## config.mk

```make
export PLATFORM = ihp-sg13g2
export DESIGN_NAME = mul_arbiter
export DESIGN_NICKNAME = d
export VERILOG_FILES = /design/src/rtl/mul_pkg.sv /design/src/rtl/rr_pick2.sv /design/src/rtl/mul_arbiter.sv
export SDC_FILE = /design/constraint.sdc
export NUM_CORES = 1
export LEC_CHECK = 0
export ABC_AREA = 0
export BUFFER_PORTS_ARGS = -buffer_cell sg13g2_buf_4
export CORE_ASPECT_RATIO = 1.2
export CORE_MARGIN = 18
export CORE_UTILIZATION = 51
export CTS_BUF_LIST = sg13g2_buf_4
export DETAILED_ROUTE_END_ITERATION = 8
export HOLD_SLACK_MARGIN = 0.05
export PLACE_DENSITY = 0.83
export SLEW_MARGIN = 20
export SYNTH_ARGS = -nofsm -noshare
export SYNTH_HDL_FRONTEND = slang
export SYNTH_SLANG_ARGS = --single-unit
```

## constraint.sdc

```tcl
create_clock -name clk -period 1.3 [get_ports clk]
set_input_delay 0.065 -clock clk [delete_from_list [all_inputs] [get_ports clk]]
set_output_delay 0.065 -clock clk [all_outputs]
set_load 0.05 [all_outputs]
```

## src/rtl/mul_pkg.sv

```systemverilog
// Shared widths and FSM state encoding for the two-requester multiplier arbiter.
package mul_pkg;

    localparam int OPND_W   = 32;
    localparam int RESULT_W = 64;
    localparam int CNT_W    = 8;

    typedef logic [1:0] state_t;

    localparam state_t ST_IDLE  = 2'd0;
    localparam state_t ST_ISSUE = 2'd1;
    localparam state_t ST_WAIT  = 2'd2;
    localparam state_t ST_RESP  = 2'd3;

endpackage

```

## src/rtl/rr_pick2.sv

```systemverilog
// Two-way round-robin winner selection; purely combinational.
module rr_pick2 (
    input  logic req0,
    input  logic req1,
    input  logic last_grant,
    output logic gnt0,
    output logic gnt1
);

    // On contention the requester that was not served last time wins.
    assign gnt0 = req0 & (~req1 | last_grant);
    assign gnt1 = req1 & (~req0 | ~last_grant);

endmodule

```

## src/rtl/mul_arbiter.sv

```systemverilog
// Arbitrates two requesters onto one shared multiplier, one operation at a time,
// with a timeout abort when the multiplier never reports completion.
module mul_arbiter
    import mul_pkg::*;
#(
    parameter int TIMEOUT = 15
) (
    input  logic                clk,
    input  logic                reset,
    input  logic                req0,
    input  logic                req1,
    input  logic [OPND_W-1:0]   a0,
    input  logic [OPND_W-1:0]   b0,
    input  logic [OPND_W-1:0]   a1,
    input  logic [OPND_W-1:0]   b1,
    output logic                ack0,
    output logic                ack1,
    output logic                err0,
    output logic                err1,
    output logic [RESULT_W-1:0] result,
    output logic                busy,
    output logic                mul_go,
    output logic [OPND_W-1:0]   mul_a,
    output logic [OPND_W-1:0]   mul_b,
    input  logic                mul_done,
    input  logic [RESULT_W-1:0] mul_result
);

    localparam logic [CNT_W-1:0] LP_CNT_LAST = CNT_W'(TIMEOUT - 1);

    state_t              r_state;
    state_t              w_next_state;
    logic [CNT_W-1:0]    r_cnt;
    logic                r_grant;
    logic                r_last_grant;
    logic [OPND_W-1:0]   r_mul_a;
    logic [OPND_W-1:0]   r_mul_b;
    logic [RESULT_W-1:0] r_result;
    logic                r_err0;
    logic                r_err1;
    logic                w_gnt0;
    logic                w_gnt1;
    logic                w_abort;

    rr_pick2 u_pick (
        .req0       (req0),
        .req1       (req1),
        .last_grant (r_last_grant),
        .gnt0       (w_gnt0),
        .gnt1       (w_gnt1)
    );

    assign w_abort = (r_state == ST_WAIT) && !mul_done && (r_cnt == LP_CNT_LAST);

    always_ff @(posedge clk) begin
        if (!reset) begin
            r_state <= ST_IDLE;
        end else begin
            r_state <= w_next_state;
        end
    end

    always_comb begin
        w_next_state = r_state;
        case (r_state)
            ST_IDLE:  if (req0 || req1) w_next_state = ST_ISSUE;
            ST_ISSUE: w_next_state = ST_WAIT;
            ST_WAIT: begin
                if (mul_done)     w_next_state = ST_RESP;
                else if (w_abort) w_next_state = ST_IDLE;
            end
            ST_RESP:  w_next_state = ST_IDLE;
            default:  w_next_state = ST_IDLE;
        endcase
    end

    always_comb begin
        mul_go = (r_state == ST_ISSUE);
        busy   = (r_state != ST_IDLE);
        ack0   = (r_state == ST_RESP) && !r_grant;
        ack1   = (r_state == ST_RESP) &&  r_grant;
    end

    // Operands, grant bookkeeping, wait counter and the registered error pulses.
    always_ff @(posedge clk) begin
        if (!reset) begin
            r_cnt        <= '0;
            r_grant      <= 1'b0;
            r_last_grant <= 1'b1;
            r_mul_a      <= '0;
            r_mul_b      <= '0;
            r_result     <= '0;
            r_err0       <= 1'b0;
            r_err1       <= 1'b0;
        end else begin
            r_err0 <= 1'b0;
            r_err1 <= 1'b0;
            case (r_state)
                ST_IDLE: begin
                    if (w_gnt0 || w_gnt1) begin
                        r_grant <= w_gnt1;
                        r_mul_a <= w_gnt1 ? a1 : a0;
                        r_mul_b <= w_gnt1 ? b1 : b0;
                    end
                end
                ST_ISSUE: r_cnt <= '0;
                ST_WAIT: begin
                    if (mul_done) begin
                        r_result <= mul_result;
                    end else if (w_abort) begin
                        r_err0       <= ~r_grant;
                        r_err1       <=  r_grant;
                        r_last_grant <=  r_grant;
                    end else begin
                        r_cnt <= r_cnt + 1'b1;
                    end
                end
                ST_RESP: r_last_grant <= r_grant;
                default: ;
            endcase
        end
    end

    assign mul_a  = r_mul_a;
    assign mul_b  = r_mul_b;
    assign result = r_result;
    assign err0   = r_err0;
    assign err1   = r_err1;

endmodule

```

==> impl_summary.log, run 1 <==
[metrics] outcome: complete, but fails checks
[metrics] violated checks: max-fanout violations, negative setup slack
[metrics] Clock Tree Buf Depth: 3
[metrics] routed via count: about 11000
[metrics] most frequent cells in the layout: 383 x sg13g2_buf_4, 193 x sg13g2_dlygate4sd3_1, 142 x sg13g2_dfrbpq_1, 142 x sg13g2_tiehi, 138 x sg13g2_a21oi_1
[metrics] critical path start-end classification: reg -> reg
[metrics] most frequent standard cell in the layout excluding fill and tap cells: sg13g2_buf_4
[metrics] clock latency on the worst-skew pair: around 0.42 ns
[metrics] net count reported at finish: 1848
[metrics] number of top-level design ports: around 330
[metrics] routed wire length on Metal3: around 24000 um
[metrics] setup slack after layout: -0.02117 ns
[metrics] portion of the post-synthesis area used by sequential elements: between 50% and 60%
[metrics] CTS tree: done
[metrics] Chip Height: 215.2 um
[metrics] starting utilization of the core area: 51.61%
[metrics] period utilization: 101.6%
[metrics] count of nets left with antenna violations after detail routing: 0
[metrics] initial antenna violation count: 0
[metrics] die width: 185.3 um
[metrics] largest fanout on the critical path: 8
[metrics] CORE AREA: 26440 um^2
[metrics] worst min path class: in -> reg
[metrics] hold path startpoint: b1[16]
[metrics] Required @ worst endpoint: 1.53 ns
[metrics] worst hold path depth: 4
[metrics] clock net sink count: ~140
[metrics] Die Area: between 30000 and 40000 um^2
[metrics] count of cells along the worst register-to-register path: 7
[metrics] skew final: 0.03090 ns
[metrics] number of max-slew violations in the final report: 0
[metrics] number of standard-cell rows in the floorplan: 47
[metrics] total clock buffers created by CTS: 49
[metrics] startpoint of the worst register-to-register path: r_state[1]
[metrics] P&R area growth vs syn: 72.91%
[metrics] Netlist Area Pre-Place: approximately 14000 um^2
[metrics] final wirelength: between 50000 and 60000 um
[metrics] crit end category: register
[metrics] first-pass GRT wire length: about 80000 um
[metrics] length of the first detailed-routing pass in iterations: 5
[metrics] setup slack at placement: approximately 0.10 ns
[metrics] routability cong.: between 0.5 and 0.6
[metrics] Tap Cells: 0
[metrics] Slew HR: roughly nine tenths
[metrics] global-route congestion overflow total: 0
[metrics] flip-flop and latch count after synthesis: 142
[metrics] Port Buffers: 330
[metrics] largest net degree at the start of global routing: 17
[metrics] Reg2Reg Capture Point: mul_a[21]
[metrics] standby leakage power: 456.1 nW
[metrics] Antenna diodes: 0
[metrics] routed len/inst: between 30 and 40 um
[metrics] Max Cap Violations: 0
[metrics] count of unresolved DRC violations after routing: 0
[metrics] count of warnings emitted by yosys: 1
[metrics] layout cell share with drive strength beyond 1: 25.02%
[metrics] worst endpoint data arrival time: 1.55 ns
[metrics] Routed Metal4 length: about 8600 um
[metrics] setup slack on the worst flop-to-flop path: -0.02 ns
[metrics] total global routing track utilization: between 15 and 20%
[metrics] DP Wirelength: slightly above 30000 um
[metrics] Pwr Density: just over 500 nW/um^2
[metrics] cell at the root of the clock tree: sg13g2_buf_4
[metrics] fmax: ~760 MHz
[metrics] clock transition at the registers of the reported paths: 0.05 ns
[metrics] final count of negative-setup-slack endpoints: 2
[metrics] final critical path time including I/O delays and setup: 1.321 ns
[metrics] Yosys cell types: 30
[metrics] Max IR drop VDD: ~15 mV
[metrics] slew at the pin with the worst max-slew slack: between 0.2 and 0.3 ns
[metrics] number of max-fanout violations in the final report: 1
[metrics] H-Tree Level Count: 5
[metrics] final hold violations: 0
[metrics] number of global-route vias before repair: 10020
[metrics] post-layout power: ~12 mW
[metrics] synthesized netlist cell count: 887
[metrics] via/cell ratio: ~6.4
[metrics] total routed wire length on the Metal2 layer: 24810 um
[metrics] average cell area after synthesis: around 15 um^2
[metrics] initial drt markers: ~1100
[metrics] kind of start point of the critical path: register
[metrics] terminating pin of the worst hold path: mul_b[16]
cells in the mapped netlist (all sizes together):
library cell    n  area share, %
dfrbpq        142             51
or4             2           0.21
nor2b           3           0.23
a21oi         138            9.2
inv            74            3.0
and2            2           0.13
nand2          73            3.9
a221oi          1           0.11
nand3          68            4.5
nor2           78            4.2
or3             1          0.093
tiehi           1          0.053
and3           65            6.1
nand2b          5           0.33
xnor2           3           0.32
nand4           2           0.16
buf            84            6.8
mux2            1           0.13
nand3b          2           0.19
nor3          130            8.6
nor4            3           0.24
o21ai           5           0.33
or2             4           0.28
metrics by stage:
step / instances / hold WS [ns] / setup TNS, ns / util, % / instance area [um^2]
2_1_floorplan: 1028 / 0.1743 / 0 / - / 14670
3_3_place_gp: 1407 / 0.2367 / 0 / 74.13 / 19600
3_5_place_dp: 1407 / 0.2403 / 0 / 74.13 / 19600
4_1_cts: 1662 / 0.05921 / 0 / 88.97 / 23520
5_1_grt: 1663 / 0.05038 / -0.2367 / 89.23 / 23590
6_report: 1663 / 0.08639 / -0.03671 / 89.23 / 23590
sequential cells by signal, summed over array words and instances (netlist names):
| register | cells |
|---|---|
| result | 64 |
| mul_a | 32 |
| mul_b | 32 |
| r_cnt | 8 |
| r_state | 2 |
| err0 | 1 |
| err1 | 1 |
| r_grant | 1 |
| r_last_grant | 1 |
per-layer routing:
metal	global-route usage (%)	vias to the layer above	part of all wire [%]
Metal1	-	4497	-
Metal2	44.36	4984	43
Metal3	26.62	1076	42
Metal4	3.717	53	15
Metal5	0.2583	-	0.65
worst max-delay path by stage:
stage / start / end / slack (ns) / depth (start not counted)
5_1_grt: r_state[1] / mul_a[21] / -0.09 / 7
3_5_place_dp: r_state[1] / mul_a[6] / 0.10 / 7
4_1_cts: r_state[1] / mul_a[6] / 0.07 / 7
2_1_floorplan: r_state[1] / r_cnt[3] / 0.21 / 6
3_3_place_gp: r_state[1] / mul_a[9] / 0.17 / 6
6_report: r_state[1] / mul_a[21] / -0.02 / 7
repair_timing:
action,4_1_cts,5_1_grt
resized for setup,0,12
endpoints found under the hold margin,137,1
setup buffers,0,0
hold buffers,192,1
endpoints found under the setup margin,0,22
critical path, cell delays in order (launching register included):
cell and delay, ns:
sg13g2_dfrbpq_1 0.23, sg13g2_nor2_2 0.13, sg13g2_inv_1 0.09, sg13g2_nor2_2 0.10
sg13g2_buf_2 0.15, sg13g2_buf_2 0.16, sg13g2_nor2_1 0.07, sg13g2_nor3_1 0.22
report_power, final:
group          switching (mW)  total (mW)  internal, mW
clock                    1.33        2.74          1.41
sequential              0.160        6.46          6.30
combinational            1.63        2.87          1.24
layout make-up:
type	instances	area [um^2]
Clock buffer	49	711.2
Clock inverter	14	76.20
Fill cell	674	2847
Inverter	74	404.6
Multi-Input combinational cell	586	5389
Sequential cell	142	6956
Tie cell	142	1031
Timing Repair Buffer	656	9021
kinds of logic after synthesis:
family	synth area share, %
DFF	50.99
other	0.05320
xor gates and xnor gates	0.3192
AOI/OAI and AO/OA	9.616
muxes	0.1330
buffers and inverters	9.722
and+or+nand+nor	29.17
(Power assumes the default switching activity.)
==> run 2, diff against run 1 <==
Settings changed: CORE_MARGIN 18 to default, MAX_ROUTING_LAYER from default to Metal4.
==> impl_summary.log, run 2 (synthesis gave the netlist of run 1 again) <==
[metrics] outcome: complete, but fails checks
[metrics] violated checks: max-fanout violations
[metrics] Chip Height: around 210 um
[metrics] worst min path class: in -> reg
[metrics] number of top-level design ports: 331
[metrics] Pwr Density: just over 500 nW/um^2
[metrics] final wirelength: 56650 um
[metrics] Final Non-Filler Cells: 1674
[metrics] H-Tree Level Count: 5
[metrics] skew final: approximately 0.016 ns
[metrics] slew at the pin with the worst max-slew slack: 0.2599 ns
[metrics] net count reported at finish: 1859
[metrics] routability cong.: approximately 0.76
[metrics] RSZ-0062 raised after global routing: yes
[metrics] Routed Metal4 length: roughly 7500 um
[metrics] number of max-slew violations in the final report: 0
[metrics] Required @ worst endpoint: between 1.5 and 2 ns
[metrics] largest fanout on the critical path: 7
[metrics] layout cell share with drive strength beyond 1: 25.15%
[metrics] starting utilization of the core area: about half
[metrics] cell total after placement: 1417
[metrics] final count of negative-setup-slack endpoints: 0
[metrics] Max Cap Violations: 0
[metrics] number of flip-flops in the largest register: 64
[metrics] final critical path time including I/O delays and setup: 1.266 ns
[metrics] via/cell ratio: just over 6
[metrics] cell at the root of the clock tree: sg13g2_buf_4
[metrics] largest net degree at the start of global routing: 17
[metrics] Die Area: 39470 um^2
[metrics] crit end category: register
[metrics] CORE AREA: ~26000 um^2
[metrics] most frequent standard cell in the layout excluding fill and tap cells: sg13g2_buf_4
[metrics] CTS tree: done
[metrics] final hold violations: 0
[metrics] total routed wire length on the Metal2 layer: between 20000 and 30000 um
[metrics] critical path start-end classification: reg -> reg
[metrics] kind of start point of the critical path: register
[metrics] routed len/inst: 33.84 um
[metrics] Clock Tree Buf Depth: 3
[metrics] total clock buffers created by CTS: 49
[metrics] period utilization: 97.37%
[metrics] standby leakage power: between 400 and 500 nW
[metrics] Tap Cells: 0
[metrics] first-pass GRT wire length: slightly above 80000 um
[metrics] die width: approximately 180 um
[metrics] fmax: slightly below 800 MHz
[metrics] length of the first detailed-routing pass in iterations: 5
[metrics] Port Buffers: 330
[metrics] number of buffers added for setup after CTS: 0
[metrics] number of max-fanout violations in the final report: 1
[metrics] DP Wirelength: a little over 30000 um
[metrics] post-route core utilization: 89.72%
[metrics] clock transition at the registers of the reported paths: 0.04 ns
[metrics] initial drt markers: ~1100
[metrics] clock latency on the worst-skew pair: 0.40 ns
[metrics] number of global-route vias before repair: 10290
[metrics] post-layout power: between 10 and 15 mW
[metrics] total global routing track utilization: 26.01%
[metrics] global-route congestion overflow total: 0
[metrics] routed wire length on Metal3: roughly 24000 um
[metrics] clock net sink count: between 100 and 150
[metrics] Slew HR: between 80% and 90%
[metrics] Max IR drop VDD: a little under 8 mV
[metrics] worst endpoint data arrival time: 1.48 ns
[metrics] count of unresolved DRC violations after routing: 0
[metrics] most frequent cells in the layout: 384 x sg13g2_buf_4, 194 x sg13g2_dlygate4sd3_1, 142 x sg13g2_dfrbpq_1, 142 x sg13g2_tiehi, 138 x sg13g2_a21oi_1
[metrics] initial antenna violation count: 0
[metrics] final sum of negative setup slack: 0 ns
[metrics] number of standard-cell rows in the floorplan: 47
[metrics] Antenna diodes: 0
[metrics] count of nets left with antenna violations after detail routing: 0
[metrics] P&R area growth vs syn: 73.85%
[metrics] routed via count: 10390
-- run 2: layout make-up --
| cell class | instances | area [um^2] |
|---|---|---|
| Clock buffer | 49 | 711.2 |
| Tie cell | 142 | 1031 |
| Inverter | 74 | 404.6 |
| Sequential cell | 142 | 6956 |
| Clock inverter | 14 | 76.20 |
| Multi-Input combinational cell | 586 | 5405 |
| Timing Repair Buffer | 667 | 9134 |
| Fill cell | 629 | 2718 |
-- run 2: report_power, final --
group	internal, mW	switching (mW)
clock network	1.41	1.31
logic	1.25	1.62
registers	6.30	0.145
total	8.96	3.07
-- run 2: timing repair --
item                                    in CTS  in global routing
endpoints found under the setup margin       0                 22
endpoints found under the hold margin      140                  0
hold buffers                               194                  0
gates resized for setup                      0                 16
-- run 2: per-layer routing --
metal	global-route usage (%)	part of all wire, %	vias up
Metal5	-	0	-
Metal4	3.943	13	0
Metal3	26.66	42	936
Metal2	47.25	45	4935
Metal1	-	-	4521
-- run 2: worst paths after layout --
| kind | from | end | slack [ns] | cells after the start |
|---|---|---|---|---|
| setup / recovery | r_state[0] | mul_a[16] | 0.03 | 7 |
| setup reg to reg | r_state[0] | mul_a[16] | 0.03 | 7 |
| hold reg to reg | result[32] | result[32] | 0.30 | 2 |
| hold / removal | a1[14] | mul_a[14] | 0.13 | 4 |
-- run 2: worst max-delay path: stages, from the launching register on --
cell             delay [ns]
sg13g2_dfrbpq_1        0.23
sg13g2_nor2_2          0.13
sg13g2_inv_1           0.10
sg13g2_nor2_2          0.12
sg13g2_buf_8           0.11
sg13g2_buf_1           0.13
sg13g2_nor2_1          0.07
sg13g2_nor3_1          0.20
-- run 2: per-stage QoR --
step           hold slack [ns]  setup slack [ns]  instance area (um^2)
6_report                0.1258           0.03423                 23720
5_1_grt                 0.1036          -0.03564                 23720
4_1_cts                0.06594           0.08906                 23650
3_5_place_dp            0.2416            0.1405                 19690
3_3_place_gp            0.2392            0.1942                 19690
2_1_floorplan           0.1743            0.2150                 14670
